==> config.mk <==
export PLATFORM = ihp-sg13g2
export DESIGN_NAME = branch_history_table_flat
export DESIGN_NICKNAME = d
export VERILOG_FILES = /design/src/rtl/branch_history_table_if.sv /design/src/rtl/branch_history_table.sv /design/src/flat_wrapper.sv
export SDC_FILE = /design/constraint.sdc
export NUM_CORES = 1
export LEC_CHECK = 0
export ABC_CLOCK_PERIOD_IN_PS = 3000
export BUFFER_PORTS_ARGS = -buffer_cell sg13g2_buf_2
export CAP_MARGIN = 30
export CORE_ASPECT_RATIO = 0.75
export CORE_UTILIZATION = 62
export DETAILED_ROUTE_END_ITERATION = 7
export HOLD_SLACK_MARGIN = 0.03
export PLACE_DENSITY = 0.83
export REMOVE_ABC_BUFFERS = 1
export SLEW_MARGIN = 20
export SYNTH_ARGS = -nofsm -noshare
export SYNTH_HDL_FRONTEND = slang
export SYNTH_SLANG_ARGS = --single-unit
==> constraint.sdc <==
create_clock -name clk -period 3 [get_ports clk]
set_clock_uncertainty 0.1 [all_clocks]
set_input_delay 0.15 -clock clk [delete_from_list [all_inputs] [get_ports clk]]
set_output_delay 0.15 -clock clk [all_outputs]
set_load 0.02 [all_outputs]
==> src/rtl/branch_history_table_if.sv <==
// Predictor bus between the pipeline and branch_history_table.
//   master : pipeline side; drives the IF-stage query and the EX-stage resolution
//   slave  : predictor side; returns the prediction, history snapshot and statistics
// Signals:
//   pred_pc/pred_taken/pred_ghr : fetch-time query and answer
//   upd_valid/upd_pc/upd_ghr/upd_taken/upd_predicted : one resolved branch per cycle
//   mispredict/branch_count/mispredict_count : statistics
interface branch_history_table_if #(
   parameter int unsigned HIST_LEN  = 4,
   parameter int unsigned CNT_WIDTH = 32
);
   // A zero-length history still needs a one-bit carrier through the pipe.
   localparam int unsigned GhrW = (HIST_LEN > 0) ? HIST_LEN : 1;

   logic [31:0]          pred_pc;
   logic                 pred_taken;
   logic [GhrW-1:0]      pred_ghr;
   logic                 upd_valid;
   logic [31:0]          upd_pc;
   logic [GhrW-1:0]      upd_ghr;
   logic                 upd_taken;
   logic                 upd_predicted;
   logic                 mispredict;
   logic [CNT_WIDTH-1:0] branch_count;
   logic [CNT_WIDTH-1:0] mispredict_count;

   modport master (
      output pred_pc, upd_valid, upd_pc, upd_ghr, upd_taken, upd_predicted,
      input  pred_taken, pred_ghr, mispredict, branch_count, mispredict_count
   );

   modport slave (
      input  pred_pc, upd_valid, upd_pc, upd_ghr, upd_taken, upd_predicted,
      output pred_taken, pred_ghr, mispredict, branch_count, mispredict_count
   );
endinterface

==> src/rtl/branch_history_table.sv <==
// Gshare branch predictor: a table of 2-bit saturating counters (00 strong-NT .. 11 strong-T)
// indexed by PC[IDX_BITS+1:2] XOR global history. Prediction is combinational; training,
// history repair and statistics update on the clock edge after a resolved branch.
// Ports:
//   clk  : clock, all state on posedge
//   rst  : synchronous active-high reset; drops any concurrent update
//   bus  : branch_history_table_if slave (query, resolution, statistics)
module branch_history_table #(
   parameter int unsigned IDX_BITS  = 8,
   parameter int unsigned HIST_LEN  = 4,
   parameter int unsigned CNT_WIDTH = 32
) (
   input logic                    clk,
   input logic                    rst,
   branch_history_table_if.slave  bus
);
   localparam int unsigned Entries = 2 ** IDX_BITS;

   typedef logic [1:0] ctr_t;

   ctr_t                 table_q [Entries];
   logic [IDX_BITS-1:0]  hist_pred, hist_upd;
   logic [IDX_BITS-1:0]  pred_idx, upd_idx;
   ctr_t                 upd_cur, upd_nxt;
   logic                 upd_miss;
   logic [CNT_WIDTH-1:0] branch_cnt_q, branch_cnt_d;
   logic [CNT_WIDTH-1:0] mispred_cnt_q, mispred_cnt_d;
   logic                 mispredict_q, mispredict_d;

   // Only the index bits of the PCs are used.
   logic unused_pc_bits;
   assign unused_pc_bits = ^{bus.pred_pc[31:IDX_BITS+2], bus.pred_pc[1:0],
                             bus.upd_pc[31:IDX_BITS+2], bus.upd_pc[1:0]};

   if (HIST_LEN > 0) begin : g_hist
      logic [HIST_LEN-1:0] ghr_q;
      logic [HIST_LEN:0]   shifted;

      // Rebuilt from the carried snapshot, so a flush repairs the history for free.
      assign shifted = {bus.upd_ghr, bus.upd_taken};

      always_ff @(posedge clk) begin
         if (rst) begin
            ghr_q <= '0;
         end else if (bus.upd_valid) begin
            ghr_q <= shifted[HIST_LEN-1:0];
         end
      end

      assign hist_pred    = IDX_BITS'(ghr_q);
      assign hist_upd     = IDX_BITS'(bus.upd_ghr);
      assign bus.pred_ghr = ghr_q;
   end else begin : g_bimodal
      logic unused_upd_ghr;
      assign unused_upd_ghr = ^bus.upd_ghr;
      assign hist_pred      = '0;
      assign hist_upd       = '0;
      assign bus.pred_ghr   = '0;
   end

   assign pred_idx       = bus.pred_pc[IDX_BITS+1:2] ^ hist_pred;
   assign upd_idx        = bus.upd_pc[IDX_BITS+1:2] ^ hist_upd;
   // Reads the registered table, so a same-cycle update to this entry is not bypassed.
   assign bus.pred_taken = table_q[pred_idx][1];

   always_comb begin
      upd_cur = table_q[upd_idx];
      upd_nxt = upd_cur;
      if (bus.upd_taken && upd_cur != 2'b11) begin
         upd_nxt = upd_cur + 2'b01;
      end else if (!bus.upd_taken && upd_cur != 2'b00) begin
         upd_nxt = upd_cur - 2'b01;
      end
   end

   always_ff @(posedge clk) begin
      if (rst) begin
         for (int i = 0; i < Entries; i++) begin
            table_q[i] <= 2'b01;
         end
      end else if (bus.upd_valid) begin
         table_q[upd_idx] <= upd_nxt;
      end
   end

   assign upd_miss = bus.upd_taken ^ bus.upd_predicted;

   always_comb begin
      branch_cnt_d  = branch_cnt_q;
      mispred_cnt_d = mispred_cnt_q;
      mispredict_d  = 1'b0;
      if (bus.upd_valid) begin
         mispredict_d = upd_miss;
         // Saturate rather than wrap.
         if (!(&branch_cnt_q)) begin
            branch_cnt_d = branch_cnt_q + CNT_WIDTH'(1);
         end
         if (upd_miss && !(&mispred_cnt_q)) begin
            mispred_cnt_d = mispred_cnt_q + CNT_WIDTH'(1);
         end
      end
   end

   always_ff @(posedge clk) begin
      if (rst) begin
         branch_cnt_q  <= '0;
         mispred_cnt_q <= '0;
         mispredict_q  <= 1'b0;
      end else begin
         branch_cnt_q  <= branch_cnt_d;
         mispred_cnt_q <= mispred_cnt_d;
         mispredict_q  <= mispredict_d;
      end
   end

   assign bus.branch_count     = branch_cnt_q;
   assign bus.mispredict_count = mispred_cnt_q;
   assign bus.mispredict       = mispredict_q;
endmodule
==> src/flat_wrapper.sv <==
// flat-port wrapper written by rule: the top's interface ports become plain ports
module branch_history_table_flat 
#(
   parameter int unsigned IDX_BITS  = 8,
   parameter int unsigned HIST_LEN  = 4,
   parameter int unsigned CNT_WIDTH = 32
)
  (clk, rst, bus_pred_pc, bus_upd_valid, bus_upd_pc, bus_upd_ghr, bus_upd_taken, bus_upd_predicted, bus_pred_taken, bus_pred_ghr, bus_mispredict, bus_branch_count, bus_mispredict_count);
  branch_history_table_if #(.HIST_LEN(HIST_LEN), .CNT_WIDTH(CNT_WIDTH)) bus_i ();
  input logic clk;
  input logic rst;
  input wire logic [$bits(bus_i.pred_pc)-1:0] bus_pred_pc;
  input wire logic [$bits(bus_i.upd_valid)-1:0] bus_upd_valid;
  input wire logic [$bits(bus_i.upd_pc)-1:0] bus_upd_pc;
  input wire logic [$bits(bus_i.upd_ghr)-1:0] bus_upd_ghr;
  input wire logic [$bits(bus_i.upd_taken)-1:0] bus_upd_taken;
  input wire logic [$bits(bus_i.upd_predicted)-1:0] bus_upd_predicted;
  output wire logic [$bits(bus_i.pred_taken)-1:0] bus_pred_taken;
  output wire logic [$bits(bus_i.pred_ghr)-1:0] bus_pred_ghr;
  output wire logic [$bits(bus_i.mispredict)-1:0] bus_mispredict;
  output wire logic [$bits(bus_i.branch_count)-1:0] bus_branch_count;
  output wire logic [$bits(bus_i.mispredict_count)-1:0] bus_mispredict_count;
  assign bus_i.pred_pc = bus_pred_pc;
  assign bus_i.upd_valid = bus_upd_valid;
  assign bus_i.upd_pc = bus_upd_pc;
  assign bus_i.upd_ghr = bus_upd_ghr;
  assign bus_i.upd_taken = bus_upd_taken;
  assign bus_i.upd_predicted = bus_upd_predicted;
  assign bus_pred_taken = bus_i.pred_taken;
  assign bus_pred_ghr = bus_i.pred_ghr;
  assign bus_mispredict = bus_i.mispredict;
  assign bus_branch_count = bus_i.branch_count;
  assign bus_mispredict_count = bus_i.mispredict_count;
  branch_history_table #(.IDX_BITS(IDX_BITS), .HIST_LEN(HIST_LEN), .CNT_WIDTH(CNT_WIDTH)) u_core (.clk(clk), .rst(rst), .bus(bus_i));
endmodule
-- Word-level counts from Yosys, hierarchy flattened
Memories as Yosys holds them, arrays and structs flattened.
Index checks and enable logic that the tools add are counted.
- output and inout port bits: 70
- register bits: 69
- memories kept: 1
- RAM bits: 512
- equal/unequal tests: 1
- reduce and logical (&&, ||, !) cells: 12
- $add $sub $neg: 4
- bitwise operators: 5
- muxes and demuxes: 10
- memories (memory ; words ; bits a word ; rd ports ; clocked after memory_dff ; wr ports ; RTL line ; source):
    u_core.table_q ; 256 ; 2 ; 2 ; 0 ; 256 ; branch_history_table.sv:21 ; ctr_t table_q [Entries];
- operator list (kind ; number):
    $add A32 B1 Y32 const B ; 2
    $reduce_and A32 Y1 ; 2
    $xor A8 B4 Y8 ; 2
    $mux W8 ; 1
    $mux W1 ; 6
    $mux W2 ; 3
    $reduce_and A2 Y1 ; 2
    $reduce_or A2 Y1 ; 2
    $logic_and A1 B1 Y1 ; 3
    $add A2 B1 Y2 const B ; 1
    $logic_not A1 Y1 ; 2
    $ne A2 B2 Y1 const B ; 1
    $not A1 Y1 ; 2
    $reduce_bool A2 Y1 ; 1
    $sub A2 B1 Y2 const B ; 1
    $xor A1 B1 Y1 ; 1

-- Logic depth before layout (Yosys ltp)
Gate-level depths: netlist of the first run.
An unclocked memory read counts as a cell.
- word-level depth: 7
- depth in mapped cells: 16
- depth with buffers taken out: 9

-- Worst setup path after synthesis of the first run
OpenSTA, ideal clock, no wires.
- path kind: reg2out
- start point: register u_core.g_hist.ghr_q[0], in the netlist u_core.bus.pred_ghr[0]
- end point: output port bus_pred_taken
- stages on the path, launching flop included: 8
- buffers on the path: 2
- path slack: 858 ps
- data required time: 2750 ps
- arrival: 1892 ps
- cells stage by stage: dfrbpq_1 xnor2_1 buf_1 buf_1 mux4_1 mux4_1 mux4_1 mux4_1
- word-level cells in the longest chain between the ends: 2
- RTL lines (element ; RTL line ; source):
    start: declaration ; branch_history_table.sv:36 ; logic [HIST_LEN-1:0] ghr_q;
    start signal: assignment ; branch_history_table.sv:46 ; ghr_q <= shifted[HIST_LEN-1:0];
    $xor A8 B4 Y8 ; branch_history_table.sv:61 ; assign pred_idx = bus.pred_pc[IDX_BITS+1:2] ^ hist_pred;
    $mem_v2 Z256 W2 ; n/a ;
    end: declaration ; flat_wrapper.sv:18 ; output wire logic [$bits(bus_i.pred_taken)-1:0] bus_pred_taken;
No other way between the ends.

==> summary.md, run 1 <==
| Metric | Value |
|---|---|
| Outcome | finished with violations |
| Failing checks | fanout limit, setup timing |
| Final Util | 0.7339 |
| Die height | approximately 310 um |
| Dpl cell area | ~71000 um2 |
| Slew Viols, Final | 0 |
| Worst-Skew Late Latency | around 0.33 ns |
| CTS H-Tree Depth | 4 |
| Hold depth | 4 |
| Cell area power density | 262.1 nW/um2 |
| Wirelength per Cell | 36.88 um |
| Io pins | 143 |
| TritonCTS clock tree | done |
| Max-fanout violation count | 1 |
| Clock Pin Slew Worst Setup and Hold Paths | 0.03 ns |
| Core ar. | between 100000 and 150000 um2 |
| GRT busiest layer | Metal2 |
| Worst reg2reg path depth | 13 |
| Placed insts | 4745 |
| CP peak stage delay | ~0.36 ns |
| Req. time, crit path | approximately 3.1 ns |
| Dpl hpwl | between 100000 and 150000 um |
| DR vias | around 35000 |
| Global placer's final weighted congestion | around 0.58 |
| Top-area cell type share of the netlist area | 0.4396 |
| Yosys reg bits | ~580 |
| CP startpoint kind | input port |
| CTS max path bufs | 3 |
| CP most frequent cell | buf_4 |
| Vias per std cell | around 7.3 |
| Final worst setup slack | -0.03413 ns |
| Crit Path Category | in -> reg |
| Total CTS buffers | 90 |
| Tap cells | 0 |
| Starting Density | 0.6299 |
| Fmax | 329.6 MHz |
| Initial antenna violation count | 0 |
| Xor and xnor fraction of the mapped netlist area | 0.01592 |
| Pre-antenna DRT Iters | 5 |
| Row Count | 73 |
| Vias in the first global route | ~33000 |
| Global-route wire length before repair | 258200 um |
| Clk sink count | around 580 |
| # diodes | 0 |
| Synth cell types | 36 |
| Simple-gate share of the synthesized area | 0.1072 |
| Multiplexer area fraction after synthesis | 0.1263 |
| Post-synthesis instance total | just under 4000 |
| Synthesized cell area | about 65000 um2 |
| Final period util | 1.011 |
| Final-report setup violation count | 16 |
| Dpl ws | -0.08010 ns |
| Chip width | slightly above 400 um |
| Max-slew headroom | 0.7558 |
| Worst Tran Pin Value | roughly 0.61 ns |
| Non-Filler Instances | between 4000 and 5000 |
| Ys Warns | 1 |
| Global routing usage on Metal4 | 0.02699 |
| Fin crit period | 3.034 ns |
| PortBufs | 94 |
| P&R area growth vs syn | 16.51% |
| Sequential area share after synthesis | 0.4396 |
| Peak VDD IR | around 11 mV |
| Crit path max-delay cell type | dlygate4sd3_1 |
| Grt ovf | 0 |
| Design Area, Final | 75430 um2 |
| Critical path peak fanout | 8 |
| Share of post-route cells with drive strength above 1 | 0.08561 |
| Post-synthesis compound-gate area fraction | 0.2285 |
| Metal2 Usage GRT | 0.3853 |
| Max cap viols | 0 |
| DR DRC count | 0 |
| Hold Crit Class | in -> reg |
| Clock root cell | buf_16 |
| CP Capture Type | flop |
| Die area | approximately 130000 um2 |
| Largest net degree at the start of global routing | 17 |
| Crit path arrival time | 3.14 ns |
| Final #Nets | 4926 |
| Final ANT Viol Nets | 0 |
| DRT iter0 DRCs | 3972 |
| Top cells by area, synth | dfrbpq_1 44%, mux4_1 12%, a21oi_1 11% |
| Avg Synthesized Cell Area | roughly 17 um2 |
| Sequence of cells on the critical path | dlygate4sd3_1, buf_2, xnor2_1, buf_8, buf_8, buf_8, buf_4, mux4_1, nand3_1, nand4_1, nor4_1, nand4_1, or3_2, buf_1, buf_4, buf_4, buf_4, buf_2, o21ai_1, o21ai_1 |
| Tot GR Track Use | 0.1744 |
| Final hold viol count | 0 |
| Largest family of logic cells by synthesized area | compound AO/OA/AOI/OAI gates |
| Design Power | 19.77 mW |
| Ys flop type | dfrbpq_1 |
| DRT Wirelength | ~180000 um |
| GR Util Metal3 | 0.2865 |
| Dominant cell type by area after synthesis | dfrbpq_1 |
| Leakage Power | 2255 nW |
==> worst paths after layout <==
check / start / end / slack (ns)
worst max register to register: u_core.table_q[62][1] / u_core.table_q[170][0] / 0.55
worst min register to register: u_core.table_q[139][1] / u_core.table_q[139][1] / 0.22
worst max-delay path: bus_upd_ghr[1] / u_core.table_q[170][0] / -0.03
worst min-delay path: bus_upd_taken / u_core.bus.mispredict / 0.1
==> cell usage in the layout (no fill, tap or decap), drive strengths merged, types with 10 or more instances in the layout <==
| cell type | count |
|---|---|
| nand4 | 30 |
| xor2 | 38 |
| nor2b | 10 |
| nor2 | 390 |
| mux2 | 14 |
| buf | 867 |
| nand2 | 341 |
| mux4 | 208 |
| a21oi | 796 |
| nor3 | 20 |
| xnor2 | 33 |
| a22oi | 40 |
| tiehi | 581 |
| dlygate4sd3 | 10 |
| inv | 14 |
| o21ai | 778 |
| and2 | 20 |
| dfrbpq | 581 |
| nand3 | 48 |
==> stage by stage <==
step	hold slack (ns)	setup TNS, ns
floorplan	0.1027	-8973.33
global placement	0.2062	-0.01973
detailed placement	0.2118	-0.8810
CTS	0.04734	0
global route	0.05670	-0.06169
finish	0.09556	-0.1265
==> registers in the layout, summed over array words and instances (netlist names) <==
register	count
u_core.table_q	512
u_core.bus.mispredict	1
u_core.bus.mispredict_count	32
u_core.bus.pred_ghr	4
u_core.bus.branch_count	32
==> cell usage after synthesis (4+ instances only) <==
master    instances
nand3_1          48
mux2_1           14
mux4_1          208
buf_2           116
xnor2_1          33
a221oi_1          4
inv_1            14
or2_1             7
nor4_1            5
and2_1           20
xor2_1           38
dfrbpq_1        581
nor2b_1          10
and3_1            4
o21ai_1         778
a22oi_1          40
nand4_1          30
buf_8            53
buf_1           257
and4_1            6
a21oi_1         794
nor2_1          390
nand2_1         341
nor3_1           19
nand2b_1          5
buf_4            65
==> cells by family (layout without fill, tap and decap cells) <==
logic type	count (synthesis)	in the layout
compound gates	1619	1619
simple gates	894	894
flops	581	581
buf+inv	508	891
mux	222	222
xor+xnor	71	71
other cells	1	581
==> area by class of cell <==
| type | count | area, um2 |
|---|---|---|
| Timing Repair Buffer | 779 | 7281 |
| Multi-Input combinational cell | 2806 | 30970 |
| Tie cell | 581 | 4217 |
| Clock buffer | 98 | 4424 |
| Sequential cell | 581 | 28460 |
| Inverter | 14 | 76.20 |
| Fill cell | 4217 | 27350 |
==> worst max-delay path, delay by kind of cell <==
| kind | cells | cell delay [ns] |
|---|---|---|
| muxes | 1 | 0.33 |
| and+or+nand+nor | 5 | 0.77 |
| xor gates and xnor gates | 1 | 0.15 |
| AOI/OAI and AO/OA | 2 | 0.22 |
| buffers and inverters | 11 | 1.51 |
==> per-layer routing <==
layer	wire, um	up-vias	part of all wire
Metal1	-	15918	-
Metal2	73350	16301	0.41
Metal3	79240	2914	0.44
Metal4	22480	249	0.13
Metal5	4135	-	0.023
==> power by group <==
| group | total [mW] | switching, mW | internal (mW) |
|---|---|---|---|
| registers | 10.1 | 0.0152 | 10.0 |
| clock network | 7.16 | 2.45 | 4.72 |
| logic | 2.55 | 1.47 | 1.08 |
==> timing repair <==
item,4_1_cts,5_1_grt
setup buffers,0,6
hold buffers,10,0
hold endpoints to repair,8,0
gates resized for setup,0,17
setup endpoints to repair,0,370
Power figures use the tool's default switching activity.
==> run 2, diff against run 1 <==
CELL_PAD_IN_SITES_DETAIL_PLACEMENT = 1   (was not set)
CELL_PAD_IN_SITES_GLOBAL_PLACEMENT = 2   (was not set)
CORE_UTILIZATION = 43   (was 62)
PLACE_DENSITY = 0.84   (was 0.83)
==> run 2 against run 1 <==
Compared with the run above: the flow finishes with violations (fanout limit); via count shrank 6.4%; sequential power about the same; sequential cell count unchanged; highest routed layer unchanged; final cell count rose by 0.47%; hold slack improved by 0.067 ns; largest power group unchanged; count of clock-buffer cells in the layout is the same.
==> summary.md, run 2 (synthesis gave the netlist of run 1 again) <==
| Metric | Value |
|---|---|
| # diodes | 0 |
| CP peak stage delay | 0.36 ns |
| Dpl ws | -0.1055 ns |
| Clock Pin Slew Worst Setup and Hold Paths | roughly 0.03 ns |
| Reg with most FFs | u_core.table_q |
| Crit path max-delay cell type | dlygate4sd3_1 |
| Starting Density | 0.4351 |
| Vias per std cell | a little under 7 |
| Register area | 28460 um2 |
| Grt ovf | 0 |
| Core ar. | ~150000 um2 |
| Share of post-route cells with drive strength above 1 | 0.08828 |
| Buf/Inv on CP | 10 |
| Worst Tran Pin Value | approximately 0.79 ns |
| Chip width | between 400 and 500 um |
| DRT Wirelength | between 150000 and 200000 um |
| Fin crit period | between 2 and 3 ns |
| CP most frequent cell | buf_2 |
| Dpl cell area | 71130 um2 |
| Vias in the first global route | 34351 |
| Leakage Power | between 4000 and 5000 nW |
| CP startpoint kind | input port |
| Fmax | roughly 340 MHz |
| Sequence of cells on the critical path | dlygate4sd3_1, buf_2, xnor2_1, buf_8, buf_2, buf_2, mux4_1, a22oi_1, a21oi_1, nor2_1, buf_1, nand4_1, or3_2, buf_2, buf_1, buf_8, buf_1, o21ai_1, o21ai_1 |
| Dpl hpwl | between 150000 and 200000 um |
| Tap cells | 0 |
| Final hold viol count | 0 |
| Final-report setup violation count | 0 |
| Most common cell after layout, fill and taps aside | a21oi_1 |
| DR DRC count | 0 |
| RR Startpoint | u_core.table_q[155][1] |
| PortBufs | 94 |
| Footprint of the multi-input gates | slightly above 30000 um2 |
| CTS max path bufs | 3 |
| Row Count | 88 |
| Top cell family by delay on the critical path | buffers and inverters |
| Clock root cell | buf_16 |
| Critical path peak fanout | 8 |
| Worst-Skew Late Latency | 0.36 ns |
| Die area | around 180000 um2 |
| Io pins | roughly 140 |
| Cell area power density | roughly 260 nW/um2 |
| Outcome | finished with violations |
| Initial antenna violation count | 0 |
| TritonCTS clock tree | done |
| Slew Viols, Final | 0 |
| Die height | between 300 and 400 um |
| Final #Nets | 4949 |
| Global-route wire length before repair | between 200000 and 300000 um |
| P&R area growth vs syn | 17.10% |
| Crit path from | bus_upd_ghr[0] |
| Tot GR Track Use | 0.1402 |
| Design Area, Final | 75810 um2 |
| CP Capture Type | flop |
| CTS H-Tree Depth | 4 |
| Max-slew headroom | 0.6837 |
| DRT iter0 DRCs | around 2100 |
| Most frequent cells in the layout | 794 x a21oi_1, 778 x o21ai_1, 581 x dfrbpq_1, 581 x tiehi, 465 x buf_1 |
| Wirelength per Cell | roughly 41 um |
| Peak VDD IR | just over 7 mV |
| Crit path arrival time | 3.10 ns |
| Max reg flops | slightly above 500 |
| Total CTS buffers | 90 |
| Final ANT Viol Nets | 0 |
| Crit Path Category | in -> reg |
| Global placer's final weighted congestion | 0.5294 |
| Pre-antenna DRT Iters | 5 |
| DR vias | ~33000 |
| Final worst setup slack | 0.02973 ns |
| Final period util | 0.9901 |
| Largest net degree at the start of global routing | 17 |
| Failing checks | fanout limit |
| Fill cells | around 10000 |
| Hold Crit Class | in -> reg |
| Worst hold path startpoint | rst |
| Max cap viols | 0 |
| Max-fanout violation count | 1 |
| Req. time, crit path | ~3.1 ns |
| Clk sink count | roughly 580 |
## run 2: cell count changes in the layout (fill, tap and decap cells not counted)
cell	change
buf_1	+5
a21oi_2	-2
a21oi_1	+2
buf_2	+6
buf_8	+14
buf_4	-3
dlygate4sd3_1	+1
## run 2: worst min-delay path, stage by stage
cell and delay (ns):
buf_2 0.16, buf_2 0.20, nor2_1 0.06
## run 2: area by class of cell
| cell class | count | area share |
|---|---|---|
| Tie cell | 581 | 0.05562 |
| Clock buffer | 98 | 0.05835 |
| Sequential cell | 581 | 0.3754 |
| Timing Repair Buffer | 802 | 0.1012 |
| Inverter | 14 | 0.001005 |
| Multi-Input combinational cell | 2806 | 0.4084 |
## run 2: timing repair
item | 4_1_cts | 5_1_grt
hold buffers | 11 | 0
hold endpoints to repair | 6 | 0
gates resized for setup | 0 | 16
setup endpoints to repair | 0 | 200
setup buffers | 0 | 2
## run 2: power by group
group | switching [mW] | internal, mW | total, mW
logic | 1.55 | 1.09 | 2.64
clock network | 2.56 | 4.72 | 7.28
registers | 0.0147 | 10.0 | 10.1
total | 4.13 | 15.8 | 20.0
## run 2: final timing paths
check	to	slack (ns)	depth (start not counted)
setup / recovery	u_core.table_q[133][0]	0.03	19
hold / removal	u_core.bus.branch_count[9]	0.16	3
setup reg to reg	u_core.table_q[133][0]	0.48	13
hold reg to reg	u_core.bus.mispredict_count[31]	0.22	2
## run 2: per-layer routing
metal   routed length (um)  vias up  GRT usage
Metal3               95370     1130     0.2434
Metal5                 760        -   0.001014
Metal4                8613       40   0.003100
Metal1                   -    15990          -
Metal2               93910    15952     0.3196
## run 2: stage by stage
step	hold slack, ns	TNS, ns	util	power [mW]	cells
2_1_floorplan	0.1027	-8973.33	-	12.24	3982
3_3_place_gp	0.2074	0	0.4778	12.63	4766
3_5_place_dp	0.2116	-1.258	0.4780	12.66	4771
4_1_cts	0.1053	0	0.5089	19.89	4880
5_1_grt	0.1124	-0.03566	0.5095	20.38	4882
6_report	0.1630	0	0.5095	19.98	4882
==> run 3, diff against run 2 <==
REMOVE_ABC_BUFFERS = not set   (was 1)
==> run 3 against run 2 <==
Compared with the run above: the run still ends with fanout limit unresolved; worst setup slack gained 0.051 ns; routed wire length increased by 1.2%; critical endpoint is now u_core.table_q[35][1]; first-iteration DRC count shrank 1.1%; count of clock-buffer cells in the layout stayed put; core utilization rose by 0.31 points; final cell count is essentially flat; die area did not move; sequential share of layout area shrank 0.23 points; via count rose by 0.11%; critical path type unchanged; non-clock buffer count up 3; maximum frequency is 1.8% higher; final area is 0.61% higher.
==> summary.md, run 3 (synthesis gave the netlist of run 1 again) <==
| Metric | Value |
|---|---|
| Outcome | finished with violations |
| Failing checks | fanout limit |
| RR Startpoint | u_core.table_q[100][0] |
| CTS H-Tree Depth | 4 |
| DRT Wirelength | about 200000 um |
| Worst hold path startpoint | u_core.table_q[231][1] |
| Worst Tran Pin Value | between 0.6 and 0.7 ns |
| Worst-Skew Late Latency | 0.36 ns |
| Most common cell after layout, fill and taps aside | a21oi_1 |
| Most frequent cells in the layout | 794 x a21oi_1, 778 x o21ai_1, 581 x dfrbpq_1, 581 x tiehi, 416 x buf_1 |
| DR vias | 33148 |
| DR DRC count | 0 |
| TritonCTS clock tree | done |
| Largest net degree at the start of global routing | 17 |
| Tot GR Track Use | 0.1423 |
| Critical path peak fanout | 8 |
| Switching Share | 0.2062 |
| Global-route wire length before repair | 287600 um |
| Crit path arrival time | approximately 3.0 ns |
| DRT iter0 DRCs | 2073 |
| Grt ovf | 0 |
| Switching power | 4.133 mW |
| Cell area power density | around 260 nW/um2 |
| Sequential share of power | 0.501 |
| Final ANT Viol Nets | 0 |
| GRT busiest layer | Metal2 |
| Dpl cell area | between 70000 and 80000 um2 |
| Clock power frac | 0.363 |
| Wirelength per Cell | a little over 40 um |
| Leakage Power | approximately 4500 nW |
| Clock root cell | buf_16 |
| Crit path from | bus_upd_pc[5] |
| P&R area growth vs syn | 17.82% |
| CP startpoint kind | input port |
| Peak VDD IR | 7.319 mV |
| Internal power | around 16 mW |
| Tap cells | 0 |
| Crit path max-delay cell type | xor2_1 |
| Max-slew headroom | 0.7577 |
| Final Util | 0.5126 |
| Fmax | 342.6 MHz |
| CP peak stage delay | 0.36 ns |
| Global placer's final weighted congestion | roughly 0.54 |
| Slew Viols, Final | 0 |
| GR Util Metal3 | 0.2555 |
| Fin Hold WS | approximately 0.22 ns |
| Crit Path Category | in -> reg |
| Chip width | roughly 480 um |
| Final-report setup violation count | 0 |
| Final TNS setup | 0 ns |
| Sequence of cells on the critical path | buf_2, xor2_1, nor2_1, buf_2, buf_1, nand3_1, nand4_1, nor4_1, nand4_1, or3_1, o21ai_1, buf_2, buf_8, buf_8, buf_1, a21oi_1 |
| Global routing usage on Metal4 | 0.008764 |
| Max-fanout violation count | 1 |
| Final period util | 0.9730 |
| Die height | ~370 um |
| CP most frequent cell | buf_2 |
| # diodes | 0 |
| Req. time, crit path | between 3 and 4 ns |
| Max cap viols | 0 |
| Clk sink count | about 580 |
| Placed insts | 4773 |
| Starting Density | 0.4351 |
| Final worst setup slack | ~0.081 ns |
| Dpl ws | -0.1562 ns |
| Vias in the first global route | ~35000 |
| Pre-antenna DRT Iters | 5 |
| Row Count | a little under 90 |
| Initial antenna violation count | 0 |
| Metal2 Usage GRT | 0.3081 |
| Vias per std cell | just under 7 |
| Design Area, Final | between 70000 and 80000 um2 |
| Final hold viol count | 0 |
| Reg with most FFs | u_core.table_q |
| Total CTS buffers | 90 |
| Hold Crit Class | reg -> reg |
| Io pins | about 140 |
| Share of post-route cells with drive strength above 1 | 0.09867 |
| Non-Filler Instances | between 4000 and 5000 |
| Max reg flops | between 500 and 600 |
| PortBufs | 94 |
| Fin crit period | between 2 and 3 ns |
| CP Capture Type | flop |
| Core ar. | between 100000 and 150000 um2 |
| RSZ-0062 raised after global routing | no |
| Clock Pin Slew Worst Setup and Hold Paths | about 0.030 ns |
| Final #Nets | a little under 5000 |
| CTS max path bufs | 3 |
| Die area | around 180000 um2 |
| Comb power frac | 0.136 |
| Design Power | 20.04 mW |
| Dpl hpwl | ~160000 um |
run 3: cell count changes in the layout (fill, tap and decap cells not counted), sizes merged:
cell         delta
buf             +4
dlygate4sd3     -1
run 3: worst max-delay path, delay by kind of cell:
kind	cells	cell delay (ns)
xor+xnor	1	0.36
simple gates	6	1.17
buf+inv	7	1.03
compound gates	2	0.30
run 3: final timing paths:
kind	to	slack (ns)	cells past startpoint
min	u_core.table_q[231][1]	0.22	2
min reg2reg	u_core.table_q[231][1]	0.22	2
max reg2reg	u_core.table_q[35][1]	0.46	13
max	u_core.table_q[35][1]	0.08	16
run 3: layout make-up:
| cell class | instances | area, um2 |
|---|---|---|
| Fill cell | 9882 | 72530 |
| Multi-Input combinational cell | 2806 | 30950 |
| Sequential cell | 581 | 28460 |
| Timing Repair Buffer | 805 | 8152 |
| Clock buffer | 98 | 4424 |
| Tie cell | 581 | 4217 |
| Inverter | 14 | 76.20 |
run 3: power by group through the flow:
stage | combinational [mW] | clock (mW) | sequential [mW]
2_1_floorplan | 1.74 | 0 | 10.1
3_3_place_gp | 2.61 | 0 | 10.1
3_5_place_dp | 2.63 | 0 | 10.1
4_1_cts | 2.65 | 7.27 | 10.0
5_1_grt | 2.84 | 7.56 | 10.0
6_report | 2.72 | 7.27 | 10.1
run 3: layer usage:
| metal | part of all wire | routed length [um] |
|---|---|---|
| Metal2 | 0.45 | 90840 |
| Metal3 | 0.49 | 98900 |
| Metal4 | 0.052 | 10390 |
| Metal5 | 0.0041 | 816 |
run 3: what timing repair did:
action,CTS,global route
hold buffers,10,0
gates cloned,0,0
hold endpoints to repair,10,0
gates resized for setup,0,0
setup buffers,2,2
pin swaps,1,1
endpoints found under the setup margin,1,1
